==> src/rtl/lcv_mul_seq_del_if.sv <==
// lcv_mul_seq_del_if
//   Operand/result handshake bundle for the sequential multiplier.
//   Ports (no physical ports; signals only):
//     inp_valid/inp_ready/inp_a/inp_b/inp_signed : operand valid/ready channel
//     outp_valid/outp_ready/outp_data            : product valid/ready channel
//     busy                                       : sequencer not idle
//   Modports: master = operand producer / product consumer,
//             slave  = the multiplier sequencer.
interface lcv_mul_seq_del_if #(
  parameter int WIDTH = 32
);
  logic               inp_valid;
  logic               inp_ready;
  logic [WIDTH-1:0]   inp_a;
  logic [WIDTH-1:0]   inp_b;
  logic               inp_signed;
  logic               outp_valid;
  logic               outp_ready;
  logic [2*WIDTH-1:0] outp_data;
  logic               busy;

  modport master (
    output inp_valid, inp_a, inp_b, inp_signed, outp_ready,
    input  inp_ready, outp_valid, outp_data, busy
  );

  modport slave (
    input  inp_valid, inp_a, inp_b, inp_signed, outp_ready,
    output inp_ready, outp_valid, outp_data, busy
  );
endinterface

==> src/rtl/lcv_mul_seq_del.sv <==
// lcv_mul_seq_del
//   Multi-cycle WIDTH x WIDTH -> 2*WIDTH multiplier (signed or unsigned)
//   built from four (HALF+1) x (HALF+1) signed partial products, issued one
//   per cycle into a single registered multiply and shift-accumulated.
//   Ports:
//     clk  : clock, rising edge
//     rst  : asynchronous active-high reset
//     bus  : lcv_mul_seq_del_if.slave
//            inp_*  operand handshake (operands/mode captured at accept)
//            outp_* product handshake (outp_data = product mod 2^(2*WIDTH))
//            busy   high in every state except IDLE
//   WIDTH must be even.
module lcv_mul_seq_del #(
  parameter int WIDTH = 32
) (
  input  logic              clk,
  input  logic              rst,
  lcv_mul_seq_del_if.slave  bus
);

  localparam int HALF = WIDTH / 2;
  localparam int PW   = WIDTH + 2;    // width of one (HALF+1)x(HALF+1) product
  localparam int AW   = 2 * WIDTH;    // accumulator / result width

  localparam logic [1:0] IDLE  = 2'd0;
  localparam logic [1:0] ISSUE = 2'd1;
  localparam logic [1:0] DRAIN = 2'd2;
  localparam logic [1:0] DONE  = 2'd3;

  logic [1:0]           state_reg, state_next;
  logic                 accept;

  // Captured operands: index 0 = multiplicand (a), index 1 = multiplier (b)
  logic [WIDTH-1:0]     opnd_reg [2];
  logic                 signed_reg;
  logic [1:0]           idx_reg;

  logic signed [HALF:0] lo_ext [2];
  logic signed [HALF:0] hi_ext [2];

  logic signed [HALF:0] mul_x, mul_y;
  logic signed [PW-1:0] pp;
  logic [1:0]           pp_shift;

  logic signed [PW-1:0] prod_reg;
  logic [1:0]           prod_shift_reg;
  logic                 prod_valid_reg;

  logic [AW-1:0]        prod_ext;
  logic [AW-1:0]        addend;
  logic [AW-1:0]        acc_reg;

  // ---------------------------------------------------------------------------
  // Handshake and status
  // ---------------------------------------------------------------------------
  // Ready in DONE only when the result is being taken this same cycle, so a
  // new operation can start without a bubble through IDLE.
  assign bus.inp_ready  = (state_reg == IDLE) ||
                          ((state_reg == DONE) && bus.outp_ready);
  assign accept         = bus.inp_valid && bus.inp_ready;
  assign bus.outp_valid = (state_reg == DONE);
  assign bus.outp_data  = acc_reg;
  assign bus.busy       = (state_reg != IDLE);

  // ---------------------------------------------------------------------------
  // State sequencing
  // ---------------------------------------------------------------------------
  always_comb begin
    state_next = state_reg;
    case (state_reg)
      IDLE: begin
        if (accept) state_next = ISSUE;
      end
      ISSUE: begin
        if (idx_reg == 2'd3) state_next = DRAIN;
      end
      DRAIN: begin
        state_next = DONE;
      end
      DONE: begin
        if (bus.outp_ready) state_next = accept ? ISSUE : IDLE;
      end
      default: state_next = IDLE;
    endcase
  end

  always_ff @(posedge clk or posedge rst) begin
    if (rst) begin
      state_reg <= IDLE;
    end else begin
      state_reg <= state_next;
    end
  end

  // ---------------------------------------------------------------------------
  // Operand capture and issue index
  // ---------------------------------------------------------------------------
  always_ff @(posedge clk or posedge rst) begin
    if (rst) begin
      opnd_reg[0] <= '0;
      opnd_reg[1] <= '0;
      signed_reg  <= 1'b0;
      idx_reg     <= 2'd0;
    end else if (accept) begin
      opnd_reg[0] <= bus.inp_a;
      opnd_reg[1] <= bus.inp_b;
      signed_reg  <= bus.inp_signed;
      idx_reg     <= 2'd0;
    end else if (state_reg == ISSUE) begin
      // Wraps 3 -> 0 on the way into DRAIN; value is unused until next accept.
      idx_reg <= idx_reg + 2'd1;
    end
  end

  // ---------------------------------------------------------------------------
  // Operand split. The extra top bit lets one signed multiplier handle both
  // modes: low halves are always non-negative, high halves carry the operand
  // sign only in signed mode.
  // ---------------------------------------------------------------------------
  generate
    for (genvar gi = 0; gi < 2; gi++) begin : g_split
      assign lo_ext[gi] = {1'b0, opnd_reg[gi][HALF-1:0]};
      assign hi_ext[gi] = {signed_reg & opnd_reg[gi][WIDTH-1],
                           opnd_reg[gi][WIDTH-1:HALF]};
    end
  endgenerate

  // idx bit 1 selects the high half of a, bit 0 the high half of b:
  //   0: aL*bL <<0   1: aL*bH <<HALF   2: aH*bL <<HALF   3: aH*bH <<2*HALF
  assign mul_x    = idx_reg[1] ? hi_ext[0] : lo_ext[0];
  assign mul_y    = idx_reg[0] ? hi_ext[1] : lo_ext[1];
  assign pp       = PW'(mul_x) * PW'(mul_y);
  // Shift code counts the high halves involved: 0, 1 or 2 units of HALF.
  assign pp_shift = {1'b0, idx_reg[1]} + {1'b0, idx_reg[0]};

  // ---------------------------------------------------------------------------
  // Registered multiply stage
  // ---------------------------------------------------------------------------
  always_ff @(posedge clk or posedge rst) begin
    if (rst) begin
      prod_reg       <= '0;
      prod_shift_reg <= 2'd0;
      prod_valid_reg <= 1'b0;
    end else begin
      prod_valid_reg <= (state_reg == ISSUE);
      if (state_reg == ISSUE) begin
        prod_reg       <= pp;
        prod_shift_reg <= pp_shift;
      end
    end
  end

  // ---------------------------------------------------------------------------
  // Shift-accumulate. Bits carried past AW are dropped, giving the product
  // modulo 2^(2*WIDTH) in both modes.
  // ---------------------------------------------------------------------------
  assign prod_ext = {{(AW-PW){prod_reg[PW-1]}}, prod_reg};

  always_comb begin
    addend = '0;
    case (prod_shift_reg)
      2'd0:    addend = prod_ext;
      2'd1:    addend = prod_ext << HALF;
      2'd2:    addend = prod_ext << (2 * HALF);
      default: addend = '0;
    endcase
  end

  // prod_valid is never set in IDLE or DONE, so the clear on accept and the
  // accumulate cannot coincide.
  always_ff @(posedge clk or posedge rst) begin
    if (rst) begin
      acc_reg <= '0;
    end else if (accept) begin
      acc_reg <= '0;
    end else if (prod_valid_reg) begin
      acc_reg <= acc_reg + addend;
    end
  end

endmodule

==> src/flat_wrapper.sv <==
// flat-port wrapper written by rule: the top's interface ports become plain ports
module lcv_mul_seq_del_flat 
#(
  parameter int WIDTH = 32
)
  (clk, rst, bus_inp_valid, bus_inp_a, bus_inp_b, bus_inp_signed, bus_outp_ready, bus_inp_ready, bus_outp_valid, bus_outp_data, bus_busy);
  lcv_mul_seq_del_if #(.WIDTH(WIDTH)) bus_i ();
  input  logic clk;
  input  logic rst;
  input wire logic [$bits(bus_i.inp_valid)-1:0] bus_inp_valid;
  input wire logic [$bits(bus_i.inp_a)-1:0] bus_inp_a;
  input wire logic [$bits(bus_i.inp_b)-1:0] bus_inp_b;
  input wire logic [$bits(bus_i.inp_signed)-1:0] bus_inp_signed;
  input wire logic [$bits(bus_i.outp_ready)-1:0] bus_outp_ready;
  output wire logic [$bits(bus_i.inp_ready)-1:0] bus_inp_ready;
  output wire logic [$bits(bus_i.outp_valid)-1:0] bus_outp_valid;
  output wire logic [$bits(bus_i.outp_data)-1:0] bus_outp_data;
  output wire logic [$bits(bus_i.busy)-1:0] bus_busy;
  assign bus_i.inp_valid = bus_inp_valid;
  assign bus_i.inp_a = bus_inp_a;
  assign bus_i.inp_b = bus_inp_b;
  assign bus_i.inp_signed = bus_inp_signed;
  assign bus_i.outp_ready = bus_outp_ready;
  assign bus_inp_ready = bus_i.inp_ready;
  assign bus_outp_valid = bus_i.outp_valid;
  assign bus_outp_data = bus_i.outp_data;
  assign bus_busy = bus_i.busy;
  lcv_mul_seq_del #(.WIDTH(WIDTH)) u_core (.clk(clk), .rst(rst), .bus(bus_i));
endmodule
==> config.mk <==
export PLATFORM = asap7
export DESIGN_NAME = lcv_mul_seq_del_flat
export DESIGN_NICKNAME = d
export VERILOG_FILES = /design/src/rtl/lcv_mul_seq_del_if.sv /design/src/rtl/lcv_mul_seq_del.sv /design/src/flat_wrapper.sv
export SDC_FILE = /design/constraint.sdc
export NUM_CORES = 1
export LEC_CHECK = 0
export BUFFER_PORTS_ARGS = -buffer_cell BUFx2_ASAP7_75t_R
export CORE_MARGIN = 0.75
export CORE_UTILIZATION = 40
export CORNER = WC
export CTS_CLUSTER_SIZE = 8
export DETAILED_ROUTE_END_ITERATION = 7
export GPL_TIMING_DRIVEN = 0
export PLACE_DENSITY_LB_ADDON = 0.1
export RECOVER_POWER = 25
export SETUP_SLACK_MARGIN = 40.0
export SLEW_MARGIN = 5
export SYNTH_ARGS = -nofsm -noshare
export SYNTH_HDL_FRONTEND = slang
export SYNTH_SLANG_ARGS = --single-unit
==> constraint.sdc <==
# times in ps, capacitances in fF
create_clock -name clk -period 2190 [get_ports clk]
set_input_delay 438 -clock clk [delete_from_list [all_inputs] [get_ports clk]]
set_output_delay 438 -clock clk [all_outputs]
set_load 0.5 [all_outputs]
* Word-level counts from Yosys, hierarchy flattened
Index checks and enable logic that the tools add are counted.
** Cells by class
- Muxes and demuxes :: 12
- Shift-type cells :: 0
- Divide/modulo/power cells :: 0
- Bitwise logic cells :: 2
- Multipliers :: 1
- Equal/unequal tests :: 9
- Add/subtract/negate cells :: 3
- Order comparisons :: 0
- Reduce and logical (&&, ||, !) cells :: 9
** Operator list (count)
- 64-bit case mux with 3 select lines :: 1
- 64-bit 2-to-1 mux :: 2
- 64-bit adder :: 1
- 17-bit by 17-bit multiplier with 34-bit output :: 1
- 17-bit 2-to-1 mux :: 2
- 2-bit 2-to-1 mux :: 5
- 2-bit equality test, second input constant :: 4
- 2-bit case mux with 4 select lines :: 1
- 2-bit nonzero test :: 3
- 2-bit by 1-bit equality test with 1-bit output, second input constant :: 2
- 2-bit logical NOT :: 2
- 2-bit by 1-bit != test with 1-bit output, second input constant :: 2
- 3-bit AND reduction :: 1
- 1-bit by 1-bit adder with 2-bit output :: 1
- 2-bit by 1-bit adder with 2-bit output, second input constant :: 1
- 1-bit AND :: 2
- 1-bit logical AND :: 2
- 2-bit != test, second input constant :: 1
- 1-bit logical OR :: 1
- 1-bit 2-to-1 mux :: 1
** Word-level totals
- Logic and storage cells :: 45
- Memories :: 0
- Register bits :: 170
- Memory bits (read-only) :: 0
- Latch bits :: 0
- Bits of input ports :: 69
- RAM bits :: 0
- Output and inout port bits :: 67

* Depth between registers and ports, before layout
Gate-level depths: netlist of the first run.
- Depth in word-level cells :: 7
- Gate-level depth with buffers :: 29

* Worst setup path after synthesis of the first run
Ideal clock, no wire load.
- Path type :: reg2reg
- Start point :: reg u_core.idx_reg[0]
- End point :: reg u_core.prod_reg[29]
- Stages on the path, launching flop included :: 24
- Path buffers :: 5
- Data arrival time :: 1375.1 ps
- Clock period less this slack :: 1411.9 ps
- Path slack :: 778.1 ps
- Library setup time :: 36.8 ps
- Required time :: 2153.2 ps
- Cells stage by stage :: DFFASRHQNx1 -> BUFx6f -> BUFx2 -> BUFx2 -> AND2x2 -> AOI21x1 -> BUFx2 -> BUFx2 -> NAND2x1 -> FAx1 -> FAx1 -> FAx1 -> FAx1 -> INVx1 -> FAx1 -> INVx1 -> FAx1 -> XOR2x2 -> AND2x2 -> AND3x1 -> AO21x1 -> AO21x1 -> OR4x1 -> AND5x1
** Between the ends
- Longest elaborated chain between the ends :: 2
** Ends and longest elaborated chain
- start: declaration :: line lcv_mul_seq_del.sv:36 : logic [1:0] idx_reg;
- start signal: assignment :: line lcv_mul_seq_del.sv:111 : idx_reg <= idx_reg + 2'd1;
- 17-bit 2-to-1 mux :: line lcv_mul_seq_del.sv:131 : assign mul_y = idx_reg[0] ? hi_ext[1] : lo_ext[1];
- 17-bit by 17-bit multiplier with 34-bit output :: line lcv_mul_seq_del.sv:132 : assign pp = PW'(mul_x) * PW'(mul_y);
- end signal: assignment :: line lcv_mul_seq_del.sv:147 : prod_reg <= pp;
- end: declaration :: line lcv_mul_seq_del.sv:45 : logic signed [PW-1:0] prod_reg;
No other way between the ends.
A chain may end at the register's enable or synchronous reset.

* Final worst setup path of the first run
- Start point :: reg u_core.idx_reg[0]
- End point :: reg u_core.prod_reg[28]
The elaborated chain is that of the path after synthesis.

==> results of run 1 <==
[routing by layer]
layer / share of wire, % / track usage, % / up-vias / routed length [µm]
M3: 53 / 28.71 / 1595 / 5491
M5: 2.3 / 2.427 / 2 / 239
M2: 36 / 28.69 / 15720 / 3766
M1: - / - / 9278 / -
M6: 0 / 0 / 0 / 0
M7: 0 / 0 / - / 0
M4: 8.0 / 2.522 / 191 / 826
[layout by cell type (no fill, tap or decap), types with 78 or more instances in the layout]
cell type	count
DFFASRHQNx1	170
FAx1	256
OA21x2	185
BUFx2	283
OR2x2	96
OA211x2	78
AO21x1	163
XNOR2x2	181
TIEHIx1	170
NOR2x1	101
NAND2x1	203
INVx1	509
AND2x2	333
[worst max-delay path, delay by kind of cell (launching register included)]
kind,cells,cell delay [ps]
fa+ha+maj,6,551
buf+inv,9,431
compound gates,7,253
simple gates,4,137
xor+xnor,2,133
flops,1,92
[through the flow]
step,setup WS (ps),hold slack [ps],util [%],std cells
after floorplan,778.1,85.03,-,3119
after global placement,552.4,92.76,43.15,3527
after global routing,473.9,96.25,44.16,3564
after CTS,550.1,93.57,44.25,3564
final,542.2,93.61,44.16,3564
after detailed placement,552.9,93.70,43.33,3532
[layout make-up]
cell class	instances	share of cell area, %
Clock inverter	13	0.6103
Clock buffer	19	1.478
Tap cell	273	2.070
Multi-Input combinational cell	2114	65.57
Sequential cell	170	16.76
Tie cell	170	1.933
Inverter	512	5.834
Timing Repair Buffer	140	2.767
Buffer	153	2.976
[cells by family after synthesis]
logic type	count (synthesis)	synth area share [%]
AOI/OAI and AO/OA	623	19.73
xor gates and xnor gates	258	11.80
adders and majority gates	320	17.30
buffers and inverters	665	9.665
DFF	170	18.38
other	1	0.01248
and+or+nand+nor	913	23.11
[worst paths after layout]
path	startpoint	endpoint	cells after the start	slack [ps]
worst max-delay path	u_core.idx_reg[0]	u_core.prod_reg[28]	28	542
worst min-delay path	u_core.bus.outp_data[25]	u_core.bus.outp_data[25]	1	94
worst max register to register	u_core.idx_reg[0]	u_core.prod_reg[28]	28	542
worst min register to register	u_core.bus.outp_data[25]	u_core.bus.outp_data[25]	1	94
max in group asynchronous	rst	u_core.hi_ext[18]	5	1423
min in group asynchronous	rst	u_core.bus.outp_data[51]	2	396
==> flow_metrics.env, run 1 <==
export IMPL_synth_top_area_share_pct=18.38
export IMPL_start_util_pct=40.25
export IMPL_skew_ps=12.98
export IMPL_critPathKind="register to register"
export IMPL_grt_overflow_total=0
export IMPL_required_ps=2277
export IMPL_fillers=4767
export IMPL_numCtsBuffers=17
export IMPL_synth_area_leaders="DFFASRHQNx1 18%, FAx1 15%, AND2x2 8.3%"
export IMPL_drive_above_1_share_pct=41.66
export IMPL_nets=3603
export IMPL_crit_fanout=10
export IMPL_largest_reg_flops=64
export IMPL_cts_tree="done"
export IMPL_drc=0
export IMPL_min_period_ps=1648
export IMPL_h_tree_depth=4
export IMPL_port_buffers=135
export IMPL_max_cap_violations=0
export IMPL_yosys_warnings=1
export IMPL_crit_arrival_ps=1735
export IMPL_seq_area_frac_synth_pct=18.38
export IMPL_multi_input_area_um2=252.2
export IMPL_syn_area_um2=350.6
export IMPL_slew_headroom_pct=4.314
export IMPL_worst_setup_path_start_kind="register"
export IMPL_viasPerCell=7.516
export IMPL_num_antenna_cells=0
export IMPL_cts_max_path_buffers=2
export IMPL_gp_congestion=0.6149
export IMPL_die_h_um=31.10
export IMPL_grt_pass1_wl_um=15050
export IMPL_rows=109
export IMPL_cpPeakStageDelay_ps=150
export IMPL_rsz0062_at_grt="no"
export IMPL_placed_cell_area_um2=377.4
export IMPL_slowest_stage="FAx1"
export IMPL_drt_pass1_iterations=5
export IMPL_clock_latency_ps=127
export IMPL_layout_area_overhead_vs_synth_pct=9.707
export IMPL_clock_sinks=170
export IMPL_setup_viol=0
export IMPL_ioPinCount=136
export IMPL_drtIter0Drc=705
export IMPL_synthCells=2950
export IMPL_setup_tns_ps=0
export IMPL_min_path_type="register to register"
export IMPL_synthFlopType="DFFASRHQNx1"
export IMPL_core_um2=870.9
export IMPL_ant_nets=0
export IMPL_clockRootBuffer="BUFx8"
export IMPL_crit_path_frequent_cell="FAx1"
export IMPL_grt_pass1_vias=24600
export IMPL_drt_wirelength_per_cell_um=2.897
export IMPL_synth_avg_cell_area_um2=0.1188
export IMPL_cts_hold_buf=0
export IMPL_ys_ff_latch=170
export IMPL_register_area_um2=64.44
export IMPL_clkTransAtPathRegs_ps=22
export IMPL_finalHoldViolations=0
export IMPL_die_x_um=31.10
export IMPL_critPathCaptureType="register"
export IMPL_yosys_top_cells_count="509 x INVx1, 333 x AND2x2, 256 x FAx1"
export IMPL_yosysTopAreaCell="DFFASRHQNx1"
export IMPL_max_freq_mhz=606.9
export IMPL_synth_cell_types=44
export IMPL_slew_viol_final=0
export IMPL_cts_resized=0
export IMPL_synthArstFlopShare_pct=100.0
export IMPL_num_vias=26790
export IMPL_design_area_um2=384.6
export IMPL_grt_use_total_pct=12.93
export IMPL_status="finished, final reports clean"
export IMPL_hpwl_um=8673
export IMPL_post_cts_setup_buffers=0
export IMPL_fin_crit_sh_pct=75.24
export IMPL_grt_max_degree=38
export IMPL_synth_most_common_cell="INVx1"
export IMPL_tightest_slew_ps=306.2
export IMPL_totalWireLength_um=10320
export IMPL_die_area_um2=967.5
Power of run 1 is left out: the tool's default activity adds up to more than one toggle a clock period on the data nets, which glitch-free logic cannot reach.
==> run 2: changes to the inputs <==
- clock period: 2190 -> 1720 ps (I/O delays scaled with it)
==> run 2 against run 1 <==
  * Non-clock buffer count grew 15
  * Fmax up 1.2%
  * Design area up 0.31%
  * Via count is 0.25% lower
  * Critical path depth shrank 2
  * Wire length is essentially flat
  * Worst setup slack lost 450 ps
  * Worst hold slack barely moved
  * Utilization grew 0.14 points
  * Register-to-register slack got worse by 450 ps
  * Clock skew down 0.22 ps
  * Flip-flop and latch count stayed put
  * Critical path type unchanged
  * Critical endpoint unchanged
==> flow_metrics.env, run 2 (synthesis results as in run 1) <==
export IMPL_start_util_pct=40.25
export IMPL_crit_arrival_ps=1715
export IMPL_num_vias=26720
export IMPL_core_um2=870.9
export IMPL_max_freq_mhz=614.4
export IMPL_drtIter0Drc=684
export IMPL_hpwl_um=8673
export IMPL_clock_sinks=170
export IMPL_drc=0
export IMPL_die_h_um=31.10
export IMPL_die_x_um=31.10
export IMPL_grt_use_total_pct=12.93
export IMPL_grt_overflow_total=0
export IMPL_drt_pass1_iterations=4
export IMPL_fin_crit_sh_pct=94.62
export IMPL_drive_above_1_share_pct=41.95
export IMPL_port_buffers=135
export IMPL_worst_setup_path_start_kind="register"
export IMPL_setup_tns_ps=0
export IMPL_grt_max_degree=38
export IMPL_grt_pass1_wl_um=15050
export IMPL_clock_latency_ps=126
export IMPL_drt_wirelength_per_cell_um=2.884
export IMPL_status="finished, final reports clean"
export IMPL_setup_viol=0
export IMPL_gp_congestion=0.6149
export IMPL_wl_m3_um=5491
export IMPL_final_common_cell="INVx1"
export IMPL_rows=109
export IMPL_viasPerCell=7.466
export IMPL_ant_nets=0
export IMPL_cts_max_path_buffers=2
export IMPL_skew_ps=12.76
export IMPL_slew_headroom_pct=4.730
export IMPL_layout_area_overhead_vs_synth_pct=10.04
export IMPL_wl_m4_um=827
export IMPL_die_area_um2=967.5
export IMPL_min_period_ps=1627
export IMPL_crit_fanout=10
export IMPL_nets=3618
export IMPL_ioPinCount=136
export IMPL_h_tree_depth=4
export IMPL_largest_reg_flops=64
export IMPL_design_area_um2=385.8
export IMPL_cts_hold_buf=0
export IMPL_finalHoldViolations=0
export IMPL_totalWireLength_um=10320
export IMPL_min_path_type="register to register"
export IMPL_tightest_slew_ps=304.9
export IMPL_required_ps=1807
export IMPL_wl_m2_um=3761
export IMPL_num_antenna_cells=0
export IMPL_clkTransAtPathRegs_ps=22
export IMPL_slew_viol_final=0
export IMPL_critPathKind="register to register"
export IMPL_final_cell_mix="508 x INVx1, 333 x AND2x2, 293 x BUFx2"
export IMPL_numCtsBuffers=17
export IMPL_grt_pass1_vias=24600
export IMPL_cts_tree="done"
export IMPL_max_cap_violations=0
export IMPL_placed_cell_area_um2=377.4
export IMPL_critPathCaptureType="register"
export IMPL_clockRootBuffer="BUFx8"
export IMPL_rsz0062_at_grt="yes"
## run 2: cell count changes in the layout (fill, tap and decap cells not counted), sizes merged
cell | before | now
BUF | 312 | 327
## run 2: critical path: stages, from the launching register on
cell	delay, ps
DFFASRHQNx1	92
BUFx6f	41
BUFx2	59
BUFx2	69
AND2x2	48
AOI21x1	85
BUFx2	92
AND2x2	50
FAx1	62
INVx1	30
FAx1	108
XOR2x2	74
FAx1	61
INVx1	30
FAx1	63
INVx1	28
FAx1	164
XOR2x2	88
AND2x2	34
INVx1	16
OR3x1	46
OA31x2	45
AOI21x1	35
AOI21x1	38
OA21x2	43
XNOR2x2	43
OA21x2	30
## run 2: layout make-up
type / instances / area, µm²
Buffer: 153 / 11.45
Clock buffer: 19 / 5.686
Clock inverter: 13 / 2.347
Fill cell: 4771 / 485.1
Inverter: 512 / 22.45
Multi-Input combinational cell: 2114 / 252.2
Sequential cell: 170 / 64.44
Tap cell: 273 / 7.961
Tie cell: 170 / 7.436
Timing Repair Buffer: 155 / 11.81
## run 2: repair_timing
item / in CTS / in global routing
setup buffers: 0 / 15
gates resized for setup: 0 / 1
setup endpoints to repair: 0 / 5
## run 2: metrics by stage
step,hold WS (ps),worst slack (ps),utilization (%),std cells
global placement,92.76,82.36,43.15,3527
floorplan,85.03,308.1,-,3119
detailed placement,93.70,82.87,43.33,3532
global route,96.25,32.05,44.30,3579
CTS,93.57,80.05,44.25,3564
finish,93.61,92.52,44.30,3579
## run 2: final timing paths
path                            slack [ps]  cells past startpoint                        to                      from
worst max-delay path                    93                     26       u_core.prod_reg[28]         u_core.idx_reg[0]
worst min-delay path                    94                      1  u_core.bus.outp_data[25]  u_core.bus.outp_data[25]
worst max register to register          93                     26       u_core.prod_reg[28]         u_core.idx_reg[0]
worst min register to register          94                      1  u_core.bus.outp_data[25]  u_core.bus.outp_data[25]
max in group asynchronous             1046                      5         u_core.hi_ext[18]                       rst
min in group asynchronous              302                      2  u_core.bus.outp_data[51]                       rst
## run 2: per-layer routing
layer | global-route usage (%) | up-vias
M4 | 2.522 | 207
M1 | - | 9309
M3 | 28.71 | 1579
M2 | 28.69 | 15620
M7 | 0 | -
M6 | 0 | 0
M5 | 2.427 | 4
Power of run 2 is left out for the same reason.
